===== src/rtl/query_stream_dispatcher.sv =====
// Parses the 128-bit query stream into headers and sequence blocks and hands
// each whole query to one of NUM_ENGINES engines in strict round-robin order.
`timescale 1ns/1ps
module query_stream_dispatcher #(
  parameter int unsigned NUM_PES     = 64,
  parameter int unsigned NUM_ENGINES = 4
) (
  input  logic                   clk,
  input  logic                   rst,
  input  logic                   in_valid,
  input  logic [127:0]           in_data,
  output logic                   in_rdy,
  output logic [27:0]            ref_length_out,
  output logic [27:0]            ref_addr_out,
  output logic [15:0]            num_query_blocks_out,
  output logic [15:0]            query_id_out,
  output logic [31:0]            cell_score_threshold_out,
  output logic [NUM_ENGINES-1:0] query_info_valid_out,
  input  logic [NUM_ENGINES-1:0] query_info_rdy_in,
  output logic [NUM_PES*2-1:0]   query_seq_block_out,
  output logic [NUM_ENGINES-1:0] query_seq_block_valid_out,
  input  logic [NUM_ENGINES-1:0] query_seq_block_rdy_in,
  output logic [3:0]             engine_sel_out,
  output logic [31:0]            queries_dispatched_out,
  output logic                   busy_out
);

  localparam logic [3:0] LAST_ENGINE = 4'(NUM_ENGINES - 1);

  typedef enum logic [2:0] {
    S_IDLE   = 3'b001,
    S_INFO   = 3'b010,
    S_BLOCKS = 3'b100
  } state_t;

  state_t r_state;
  state_t w_state_nxt;

  logic [3:0]  r_ptr;
  logic [3:0]  w_ptr_nxt;
  logic [3:0]  w_ptr_adv;
  logic [15:0] r_blk_remaining;
  logic [15:0] w_blk_nxt;
  logic [31:0] r_dispatched;
  logic [31:0] w_dispatched_nxt;
  logic        w_hdr_load;

  logic [27:0] r_ref_length;
  logic [27:0] r_ref_addr;
  logic [15:0] r_num_blocks;
  logic [15:0] r_query_id;
  logic [31:0] r_threshold;

  logic [NUM_ENGINES-1:0] w_sel_onehot;
  logic                   w_sel_info_rdy;
  logic                   w_sel_blk_rdy;
  logic                   w_unused;

  always_comb begin
    w_sel_onehot = '0;
    for (int unsigned e = 0; e < NUM_ENGINES; e++) begin
      w_sel_onehot[e] = (r_ptr == 4'(e));
    end
  end

  // Handshakes of engines other than the selected one are masked out here.
  assign w_sel_info_rdy = |(w_sel_onehot & query_info_rdy_in);
  assign w_sel_blk_rdy  = |(w_sel_onehot & query_seq_block_rdy_in);
  assign w_ptr_adv      = (r_ptr == LAST_ENGINE) ? 4'd0 : r_ptr + 4'd1;

  always_comb begin
    w_state_nxt               = r_state;
    w_ptr_nxt                 = r_ptr;
    w_blk_nxt                 = r_blk_remaining;
    w_dispatched_nxt          = r_dispatched;
    w_hdr_load                = 1'b0;
    in_rdy                    = 1'b0;
    query_info_valid_out      = '0;
    query_seq_block_valid_out = '0;
    case (r_state)
      S_IDLE: begin
        in_rdy = 1'b1;
        if (in_valid) begin
          w_hdr_load  = 1'b1;
          w_blk_nxt   = in_data[79:64];
          w_state_nxt = S_INFO;
        end
      end
      S_INFO: begin
        query_info_valid_out = w_sel_onehot;
        if (w_sel_info_rdy) begin
          w_dispatched_nxt = r_dispatched + 32'd1;
          if (r_blk_remaining == 16'd0) begin
            w_ptr_nxt   = w_ptr_adv;
            w_state_nxt = S_IDLE;
          end else begin
            w_state_nxt = S_BLOCKS;
          end
        end
      end
      S_BLOCKS: begin
        query_seq_block_valid_out = w_sel_onehot & {NUM_ENGINES{in_valid}};
        in_rdy                    = w_sel_blk_rdy;
        if (in_valid && w_sel_blk_rdy) begin
          w_blk_nxt = r_blk_remaining - 16'd1;
          if (r_blk_remaining == 16'd1) begin
            w_ptr_nxt   = w_ptr_adv;
            w_state_nxt = S_IDLE;
          end
        end
      end
      default: w_state_nxt = S_IDLE;
    endcase
  end

  always_ff @(posedge clk or posedge rst) begin
    if (rst) begin
      r_state         <= S_IDLE;
      r_ptr           <= '0;
      r_blk_remaining <= '0;
      r_dispatched    <= '0;
    end else begin
      r_state         <= w_state_nxt;
      r_ptr           <= w_ptr_nxt;
      r_blk_remaining <= w_blk_nxt;
      r_dispatched    <= w_dispatched_nxt;
    end
  end

  // Header fields stay stable until the next header so engines can sample late.
  always_ff @(posedge clk or posedge rst) begin
    if (rst) begin
      r_ref_length <= '0;
      r_ref_addr   <= '0;
      r_num_blocks <= '0;
      r_query_id   <= '0;
      r_threshold  <= '0;
    end else if (w_hdr_load) begin
      r_ref_length <= in_data[27:0];
      r_ref_addr   <= in_data[59:32];
      r_num_blocks <= in_data[79:64];
      r_query_id   <= in_data[95:80];
      r_threshold  <= in_data[127:96];
    end
  end

  assign ref_length_out           = r_ref_length;
  assign ref_addr_out             = r_ref_addr;
  assign num_query_blocks_out     = r_num_blocks;
  assign query_id_out             = r_query_id;
  assign cell_score_threshold_out = r_threshold;
  assign query_seq_block_out      = in_data[NUM_PES*2-1:0];
  assign engine_sel_out           = r_ptr;
  assign queries_dispatched_out   = r_dispatched;
  assign busy_out                 = (r_state != S_IDLE);

  // Header reserved nibbles and, for narrow engines, high block bits are dropped.
  assign w_unused = ^in_data;

endmodule


===== config.mk =====
export PLATFORM = asap7
export DESIGN_NAME = query_stream_dispatcher
export DESIGN_NICKNAME = d
export VERILOG_FILES = /design/src/rtl/query_stream_dispatcher.sv
export SDC_FILE = /design/constraint.sdc
export NUM_CORES = 1
export LEC_CHECK = 0
export ABC_AREA = 1
export BUFFER_PORTS_ARGS = -buffer_cell BUFx2_ASAP7_75t_R
export CORE_MARGIN = 0.75
export CORE_UTILIZATION = 55
export CORNER = WC
export CTS_CLUSTER_SIZE = 20
export DETAILED_ROUTE_END_ITERATION = 7
export GPL_TIMING_DRIVEN = 0
export PLACE_DENSITY = 0.89
export REMOVE_ABC_BUFFERS = 1
export SYNTH_ARGS = -nofsm -noshare
export SYNTH_HDL_FRONTEND = slang
export SYNTH_SLANG_ARGS = --single-unit

===== constraint.sdc =====
# times in ps, capacitances in fF
create_clock -name clk -period 3440 [get_ports clk]
set_input_delay 688 -clock clk [delete_from_list [all_inputs] [get_ports clk]]
set_output_delay 688 -clock clk [all_outputs]
set_load 2 [all_outputs]

Yosys cells after proc, flatten, opt, wreduce, memory -nomap -nowiden
Cells that the tools add are included.
{"block": "op_classes", "eq_ne": 13, "mux": 20, "n_addsub": 3, "reduce_logical": 11, "n_bitwise": 3}
{"op": "adder 32 x 1 -> 32 bit, second input constant", "count": 1}
{"op": "2-to-1 mux 16 bit", "count": 2}
{"op": "case mux 16 bit (2 select lines)", "count": 1}
{"op": "2-to-1 mux 4 bit", "count": 7}
{"op": "== test 16 x 1 -> 1 bit, second input constant", "count": 1}
{"op": "zero test 16 bit", "count": 1}
{"op": "subtractor 16 x 1 -> 16 bit, second input constant", "count": 1}
{"op": "2-to-1 mux 3 bit", "count": 5}
{"op": "bitwise AND 4 bit", "count": 3}
{"op": "!= test 2 bit, second input constant", "count": 5}
{"op": "case mux 3 bit (3 select lines)", "count": 1}
{"op": "== test 4 x 2 -> 1 bit, second input constant", "count": 2}
{"op": "case mux 4 bit (2 select lines)", "count": 1}
{"op": "OR reduction 4 bit", "count": 2}
{"op": "AND reduction 5 bit", "count": 1}
{"op": "adder 4 x 1 -> 4 bit, second input constant", "count": 1}
{"op": "== test 4 x 1 -> 1 bit, second input constant", "count": 1}
{"op": "zero test 4 bit", "count": 1}
{"op": "AND reduction 4 bit", "count": 1}
{"op": "nonzero test 2 bit", "count": 2}
{"op": "== test 3 x 1 -> 1 bit, second input constant", "count": 1}
{"op": "== test 3 x 2 -> 1 bit, second input constant", "count": 1}
{"op": "== test 3 bit, second input constant", "count": 1}
{"op": "!= test 3 x 1 -> 1 bit, second input constant", "count": 1}
{"op": "5 further kinds", "count": 6}
{"block": "totals", "in_bits": 139, "out_inout_bits": 294, "reg_bits": 175}

Depth between registers and ports, before layout
Gate-level depths: netlist of the first run.
{"block": "logic_depth", "depth_word": 6, "ltp_mapped": 10}

Worst setup path before layout of the first run
No wires, ideal clock.
{"block": "synth_path", "path_kind": "input port to output port", "from": "in query_seq_block_rdy_in[3]", "to": "out in_rdy", "path_slack_ps": 1922.9, "stages": 5, "arrival_time_ps": 829.1, "path_buffers": 0, "path_cell_list": "NAND3x1 NAND2x1 OAI21x1 AND2x2 INVx1"}
{"block": "synth_between", "elab_chain_len": 3}
{"element": "start, declared", "line_no": "22", "source": "input logic [NUM_ENGINES-1:0] query_seq_block_rdy_in,"}
{"element": "bitwise AND 4 bit", "line_no": "68", "source": "assign w_sel_blk_rdy = |(w_sel_onehot & query_seq_block_rdy_in);"}
{"element": "OR reduction 4 bit", "line_no": "68"}
{"element": "case mux 1 bit (2 select lines)", "line_no": "80", "source": "case (r_state)"}
{"element": "end, declared", "line_no": "12", "source": "output logic in_rdy,"}
No other way between the ends.

Final worst setup path of the first run
Ends and elaborated chain as after synthesis.

==> results.cfg, run 1 <==
[timing]
setup_violations = 0
fin_ws_ps = 1856
rsz0062_at_grt = false
period_minus_slack_ps = 1584
worst_slew_pin_slew_ps = 174
hold_violations = 0
max_freq_mhz = 631
slew_viol_final = 0
clock_skew_ps = 10.5
tns_ps = 0
hold_ws_ps = 87.1
min_period_over_period_pct = 46.0
maxSlewHeadroom_pct = 45.6

[worst_setup_path]
critical_path_class = primary input to primary output
required_ps = 2752
start_kind = primary input
crit_arrival_ps = 896
cp_max_fo = 4
end_kind = primary output

[finish]
fin_nets = 1742
stdcell_count = 1736
syn_to_final_growth_pct = 28.1
multi_input_area_um2 = 57.5
ff_latch_area_um2 = 66.3
fill_cells = 1225
diodes = 0
layout-drive-gt1-share_pct = 34.5

[synth]
syn_area_um2 = 146
post-synth-top-count-cell = INVx1
async_flop_share_pct = 100
synth_cell_types = 29
synth_top_area_share_pct = 45.3
synth_largest_area_cell = DFFASRHQNx1
yosys_warnings = 1
yosys-top-cells-count = INVx1, BUFx2, DFFASRHQNx1, AND3x1, AO21x1
ys_seq_elements = 175
ys_seq_area_share_pct = 45.3
synth_top_flop_cell = DFFASRHQNx1
yosys-top-cells-area = DFFASRHQNx1, BUFx2, AND3x1, AO21x1, INVx1
synth_cells = 1143
avgSynthCellArea_um2 = 0.128

[clock_tree]
cts_buffer_depth = 2
numCtsBuffers = 17
clkTransAtPathRegs_ps = 26
cts_resized = 0
insertion_delay_ps = 128
cts_tree = done
cts.sinks = 175
root_buffer = BUFx4
cts-hold-fix-buffers = 0
htreeDepth = 4
cts_setup_buffers = 0

[power_and_ir_drop]
pwr-share-clk_pct = 17.0
power.net_switching_mw = 0.0973
internal_power_mw = 0.145
fin_total_pwr_mw = 0.244
switching_share_pct = 39.9
pwr-share-comb_pct = 50.4
ir_drop_mv = 0.984
pwr-share-seq_pct = 32.7
p_leak_nw = 1910
powerDensity_nw_per_um2 = 1300

[routing]
ant_nets = 0
wl_m3_mm = 1.70
dr_wl_m4_um = 579
drcViolationCount = 0
drtPass1Iterations = 4
finalWirelength_mm = 3.54
wl_per_cell_um = 2.04
viasPerCell = 6.73
detail_route.iter0.violations = 274
vias = 11700
m2_length_mm = 1.08

[place]
dp_hpwl_mm = 2.81
pre_cts_slack_ps = 1852
port_buffers = 416
gp_congestion = 0.574
dp.cells = 1701

[outcome]
status = complete, no violations

[floorplan]
rows = 60
dieHeight_um = 17.8
initial_utilization_pct = 55.6
dieArea_um2 = 317
boundaryPins = 433
dieWidth_um = 17.8
coreArea_um2 = 263

[global_route]
grt_pass1_wl_mm = 5.47
grt_max_degree = 50
grt_util_all_layers_pct = 13.1
grt_pass1_vias = 11000
grt_overflow = 0

[flow_run]
maxCapViolCount = 0

[min_path]
worstHoldPathType = register to register
==> per-layer routing <==
| metal | part of all wire [%] | GRT usage, % | vias to the layer above |
|---|---|---|---|
| M3 | 48 | 26.7 | 1137 |
| M2 | 30 | 28.3 | 6086 |
| M7 | 0 | 0 | - |
| M6 | 0.085 | 0.215 | 0 |
| M5 | 5.1 | 3.75 | 8 |
| M1 | - | - | 4182 |
| M4 | 16 | 5.88 | 275 |
==> worst paths after layout <==
kind / from / end / slack (ps) / cells after the start
worst min-delay path: r_blk_remaining[11] / r_blk_remaining[11] / 87 / 1
min in group asynchronous: rst / cell_score_threshold_out[14] / 583 / 2
max in group asynchronous: rst / r_state[0] / 2650 / 4
worst max-delay path: query_seq_block_rdy_in[3] / in_rdy / 1856 / 7
worst max register to register: engine_sel_out[0] / queries_dispatched_out[6] / 2870 / 8
worst min register to register: r_blk_remaining[11] / r_blk_remaining[11] / 87 / 1
==> metrics by stage <==
| step | area [um^2] | utilization, % |
|---|---|---|
| floorplan | 141 | - |
| global placement | 174 | 66.2 |
| detailed placement | 180 | 68.4 |
| CTS | 187 | 71.0 |
| global route | 187 | 71.2 |
| finish | 187 | 71.2 |
==> cells in the final DEF, fill, tap and decap left out, types with 3 or more instances in the layout <==
master	netlist	final
AO21x1	137	137
NOR3x1	14	14
INVx6	1	5
NAND2x1	80	80
NOR2x2	5	5
OA21x2	6	6
AOI21x1	22	22
BUFx2	177	415
DFFASRHQNx1	175	175
XOR2x2	25	25
AND3x1	139	139
NAND3x1	15	15
AND2x2	31	31
BUFx6f	2	23
BUFx10	0	16
NOR2x1	62	62
TIEHIx1	1	175
BUFx16f	0	8
INVx1	200	197
INVx4	1	3
OAI21x1	37	37
==> kinds of logic after synthesis <==
| kind of cell | count (synthesis) | share of synthesized area (%) |
|---|---|---|
| flops | 175 | 45.3 |
| buf+inv | 384 | 15.3 |
| xor+xnor | 26 | 2.85 |
| other cells | 1 | 0.0299 |
| compound gates | 206 | 13.8 |
| simple gates | 351 | 22.7 |
==> power groups by stage <==
stage               combinational (mW)  clock, mW  sequential, mW
global route                     0.129     0.0431          0.0806
CTS                              0.123     0.0415          0.0797
global placement                 0.119          0          0.0808
detailed placement               0.122          0          0.0808
finish                           0.123     0.0414          0.0797
floorplan                       0.0817          0          0.0799
==> final cells by class <==
cell class / count / share of cell area (%)
clock buffer: 18 / 1.89
clock inverter: 14 / 1.70
inverter: 203 / 4.86
multi-input combinational: 583 / 30.7
sequential: 175 / 35.4
tap: 120 / 1.87
tie: 175 / 4.08
timing repair buffer: 448 / 19.5
==> state kept, by name (all words and copies together) (netlist names) <==
name,cells
ref_addr_out,28
queries_dispatched_out,32
r_state,3
cell_score_threshold_out,32
num_query_blocks_out,16
query_id_out,16
ref_length_out,28
engine_sel_out,4
r_blk_remaining,16
==> worst max-delay path, stage by stage <==
cell and delay, ps:
BUFx2 25, NAND3x1 23, NAND2x1 32, OAI21x1 30, AND2x2 47, INVx1 16, BUFx2 33
Power figures use the tool's default switching activity.
==> inputs of run 2 (changes only) <==
Settings changed: CORE_UTILIZATION 55 to 51, PLACE_DENSITY 0.89 to 0.83.
Clock period 3440 ps to 1640 ps, I/O delays scaled along.
==> results.cfg, run 2 (synthesis gave the netlist of run 1 again) <==
[finish]
layout_common_cells = BUFx2, INVx1, DFFASRHQNx1, TIEHIx1, AND3x1
layout-drive-gt1-share_pct = 34.5
fin_nets = 1743
final_cell_area_um2 = 188
diodes = 0
final_common_cell = BUFx2
fill_cells = 1394
syn_to_final_growth_pct = 28.2

[worst_setup_path]
start_kind = register
path_cells = NOR2x1 > NAND3x1 > NAND2x1 > OAI21x1 > AND2x2 > INVx1 > BUFx2
cp-startpoint = engine_sel_out[0]
r2r_setup_slack_ps = 1040
rr_endpoint = queries_dispatched_out[6]
critPathCapture = in_rdy
cp_slowest_stage_delay_ps = 159
reg2reg_depth = 9
crit_buf_inv = 2
path_depth = 7
critical_path_class = register to primary output
crit_arrival_ps = 565
critical_path.top_delay_family = simple AND/OR/NAND/NOR gates
cp_max_fo = 6
end_kind = primary output
required_ps = 1312
r2r-start = engine_sel_out[0]
crit_slowest_cell = DFFASRHQNx1

[timing]
slew_viol_final = 0
hold_violations = 0
period_minus_slack_ps = 893
maxSlewHeadroom_pct = 44.8
tns_ps = 0
rsz0062_at_grt = false
hold_ws_ps = 88.6
min_period_over_period_pct = 54.5
setup_violations = 0
worst_slew_pin_slew_ps = 177
clock_skew_ps = 9.37
max_freq_mhz = 1120

[clock_tree]
cts_resized = 0
insertion_delay_ps = 128
cts-hold-fix-buffers = 0
cts_tree = done
cts.sinks = 175
cts_setup_buffers = 0
htreeDepth = 4
cts_buffer_depth = 2
clkTransAtPathRegs_ps = 25
numCtsBuffers = 17
root_buffer = BUFx4

[place]
gp_congestion = 0.575
port_buffers = 416
dp_hpwl_mm = 2.85
place_area_um2 = 181

[routing]
dr_wl_m4_um = 561
drtPass1Iterations = 4
vias = 11600
m2_length_mm = 1.11
top_layer_used = M6
finalWirelength_mm = 3.56
drcViolationCount = 0
ant_nets = 0
detail_route.iter0.violations = 216
viasPerCell = 6.67
wl_per_cell_um = 2.05
wl_m3_mm = 1.68

[global_route]
grt_pass1_vias = 11100
grt_overflow = 0
grt_pass1_wl_mm = 5.54
grt_util_all_layers_pct = 12.7
grt_max_degree = 53

[floorplan]
dieWidth_um = 18.4
initial_utilization_pct = 51.7
dieHeight_um = 18.4
rows = 62
dieArea_um2 = 340
coreArea_um2 = 283
boundaryPins = 433

[power_and_ir_drop]
powerDensity_nw_per_um2 = 2710
p_leak_nw = 1920
power.net_switching_mw = 0.200
ir_drop_mv = 1.51
internal_power_mw = 0.306
fin_total_pwr_mw = 0.509
pwr-share-comb_pct = 50.5
pwr-share-seq_pct = 32.7
pwr-share-clk_pct = 16.7
switching_share_pct = 39.4

[min_path]
worstHoldPathType = register to register

[flow_run]
maxCapViolCount = 0

[outcome]
status = complete, no violations
run 2: worst min path at each step:
| stage | from | endpoint | slack [ps] | cells past startpoint |
|---|---|---|---|---|
| floorplan | r_blk_remaining[7] | r_blk_remaining[7] | 85 | 1 |
| global placement | r_blk_remaining[9] | r_blk_remaining[9] | 87 | 1 |
| detailed placement | r_blk_remaining[11] | r_blk_remaining[11] | 89 | 1 |
| CTS | r_blk_remaining[11] | r_blk_remaining[11] | 89 | 1 |
| global route | r_blk_remaining[7] | r_blk_remaining[7] | 92 | 1 |
| finish | r_blk_remaining[11] | r_blk_remaining[11] | 89 | 1 |
run 2: power groups by stage:
stage          clock network, mW  registers [mW]  logic (mW)
6_report                  0.0851           0.167       0.257
5_1_grt                   0.0889           0.169       0.270
4_1_cts                   0.0858           0.167       0.257
3_5_place_dp                   0           0.169       0.256
3_3_place_gp                   0           0.169       0.249
2_1_floorplan                  0           0.167       0.171
run 2: metrics by stage:
stage	setup WS (ps)	util, %	instances
2_1_floorplan	250	-	1136
3_3_place_gp	-61.1	61.7	1676
3_5_place_dp	771	63.9	1706
4_1_cts	726	66.1	1738
5_1_grt	726	66.3	1741
6_report	747	66.3	1741
run 2: routing by layer:
layer  GRT usage (%)  vias to the layer above
M7                 0                        -
M6             0.186                        0
M5              4.34                        8
M4              6.42                      274
M3              25.4                     1015
M2              26.4                     6134
M1                 -                     4184
run 2: layout make-up:
class	instances	area, um^2	share of cell area [%]
sequential	175	66.3	35.4
multi-input combinational	583	57.5	30.7
timing repair buffer	449	37.0	19.7
inverter	203	9.11	4.86
tie	175	7.65	4.08
clock buffer	20	3.92	2.09
tap	124	3.62	1.93
clock inverter	12	2.39	1.27
==> inputs of run 3 (changes only) <==
Settings changed: ABC_AREA 1 to 0, CORE_UTILIZATION 51 to 50.
Clock period 1640 ps to 863 ps, I/O delays scaled along.
==> results.cfg, run 3 <==
[synth]
synth_top_area_share_pct = 49.8
synth_top_flop_cell = DFFASRHQNx1
synth_cells = 970
ys_seq_area_share_pct = 49.8
synth_cell_types = 37
yosys_warnings = 1
async_flop_share_pct = 100
ys_seq_elements = 175
yosys-top-cells-count = BUFx2, DFFASRHQNx1, INVx1, AO21x1, OA21x2
avgSynthCellArea_um2 = 0.137
synth_largest_area_cell = DFFASRHQNx1
yosys-top-cells-area = DFFASRHQNx1, OA21x2, BUFx2, AO21x1, INVx1
syn_area_um2 = 133
post-synth-top-count-cell = BUFx2

[clock_tree]
clkTransAtPathRegs_ps = 26
cts_buffer_depth = 2
htreeDepth = 4
insertion_delay_ps = 126
cts_tree = done
cts_resized = 0
root_buffer = BUFx4
cts_setup_buffers = 0
cts-hold-fix-buffers = 0
cts.sinks = 175
numCtsBuffers = 17

[worst_setup_path]
cp_max_fo = 8
reg2reg_depth = 6
crit_slowest_cell = DFFASRHQNx1
start_kind = register
r2r_setup_slack_ps = 317
path_cells = INVx3 > AND4x1 > AOI221x1 > OAI21x1 > BUFx2
cp-startpoint = engine_sel_out[0]
critical_path_class = register to primary output
r2r-start = engine_sel_out[0]
cp_slowest_stage_delay_ps = 138
required_ps = 690
crit_arrival_ps = 521
end_kind = primary output
rr_endpoint = queries_dispatched_out[9]

[global_route]
grt_overflow = 0
grt_util_all_layers_pct = 11.9
grt_max_degree = 52
grt_pass1_wl_mm = 4.96
grt_pass1_vias = 9660

[floorplan]
dieWidth_um = 17.8
initial_utilization_pct = 50.4
rows = 60
coreArea_um2 = 264
boundaryPins = 433
dieArea_um2 = 318
dieHeight_um = 17.8

[timing]
clock_skew_ps = 10.5
tns_ps = 0
rsz0062_at_grt = false
slew_viol_final = 0
maxSlewHeadroom_pct = 49.5
hold_violations = 0
period_minus_slack_ps = 693
setup_violations = 0
max_freq_mhz = 1440
worst_slew_pin_slew_ps = 162
fin_ws_ps = 170
min_period_over_period_pct = 80.3

[finish]
final_common_cell = BUFx2
fin_nets = 1570
finish.utilization_pct = 65.6
syn_to_final_growth_pct = 30.1
fill_cells = 1281
layout-drive-gt1-share_pct = 45.5
layout_common_cells = BUFx2, DFFASRHQNx1, TIEHIx1
diodes = 0
final_cell_area_um2 = 173

[place]
port_buffers = 416
gp_congestion = 0.554
dp_hpwl_mm = 2.52
place_area_um2 = 168
pre_cts_slack_ps = 258

[flow_run]
maxCapViolCount = 0

[routing]
finalWirelength_mm = 3.21
detail_route.iter0.violations = 256
ant_nets = 0
drtPass1Iterations = 4
wl_per_cell_um = 2.05
viasPerCell = 6.77
vias = 10600
drcViolationCount = 0

[power_and_ir_drop]
ir_drop_mv = 3.53
powerDensity_nw_per_um2 = 5620
fin_total_pwr_mw = 0.974
p_leak_nw = 1760

[outcome]
status = complete, no violations

[min_path]
worstHoldPathType = primary input to async pin
-- run 3: cell types whose count changed after synthesis, sizes merged, moves of 30 or more --
cell,before,now
AND3,139,17
INV,203,168
NAND2,81,5
NOR2,67,9
OA21,6,130
OAI21,37,5
XNOR2,1,31
-- run 3: cells by family (layout without fill, tap and decap cells) --
| family | Yosys count | count (layout) | synth area share [%] |
|---|---|---|---|
| flip-flops | 175 | 175 | 49.8 |
| AO/OA/AOI/OAI | 307 | 307 | 22.8 |
| buffers and inverters | 352 | 651 | 15.7 |
| AND/OR/NAND/NOR | 104 | 104 | 7.80 |
| XOR/XNOR | 31 | 31 | 3.83 |
| other | 1 | 175 | 0.0328 |
-- run 3: how the worst max path moves through the flow --
stage,cells after the start,slack (ps),endpoint
after floorplan,5,-544,r_state[0]
after global placement,5,-1035,r_state[0]
after detailed placement,9,258,query_id_out[5]
after CTS,5,168,in_rdy
after global routing,5,145,in_rdy
final,5,170,in_rdy
-- run 3: layout make-up --
| cell class | instances | area, um^2 | area share [%] |
|---|---|---|---|
| multi-input combinational | 442 | 45.9 | 26.5 |
| sequential | 175 | 66.3 | 38.3 |
| inverter | 168 | 7.44 | 4.29 |
| timing repair buffer | 452 | 36.8 | 21.2 |
| tap | 120 | 3.50 | 2.02 |
| clock buffer | 19 | 3.62 | 2.09 |
| tie | 175 | 7.65 | 4.42 |
| clock inverter | 12 | 2.10 | 1.21 |
-- run 3: per-layer routing --
| layer | vias up | routed length [um] | GRT usage [%] |
|---|---|---|---|
| M7 | - | 0 | 0 |
| M6 | 0 | 3 | 0.196 |
| M5 | 8 | 155 | 3.45 |
| M4 | 229 | 460 | 4.41 |
| M3 | 932 | 1530 | 23.3 |
| M2 | 5647 | 1070 | 27.3 |
| M1 | 3760 | - | - |
-- run 3: report_power, final --
part / internal (mW) / leakage, nW / switching [mW]
Clock: 0.0750 / 95.0 / 0.0755
Sequential: 0.297 / 442 / 0.0327
Combinational: 0.253 / 1230 / 0.240
Total: 0.625 / 1760 / 0.348
-- run 3: metrics by stage --
step,instances,hold slack (ps)
floorplan,960,84.0
global placement,1496,87.9
detailed placement,1532,87.5
CTS,1563,71.3
global route,1563,65.2
finish,1563,72.2
-- run 3: critical path, delay by kind of cell, from the launching register on --
kind	cells	cell delay (ps)
AOI/OAI and AO/OA	2	103
buffers and inverters	2	85
DFF	1	138
and+or+nand+nor	1	69
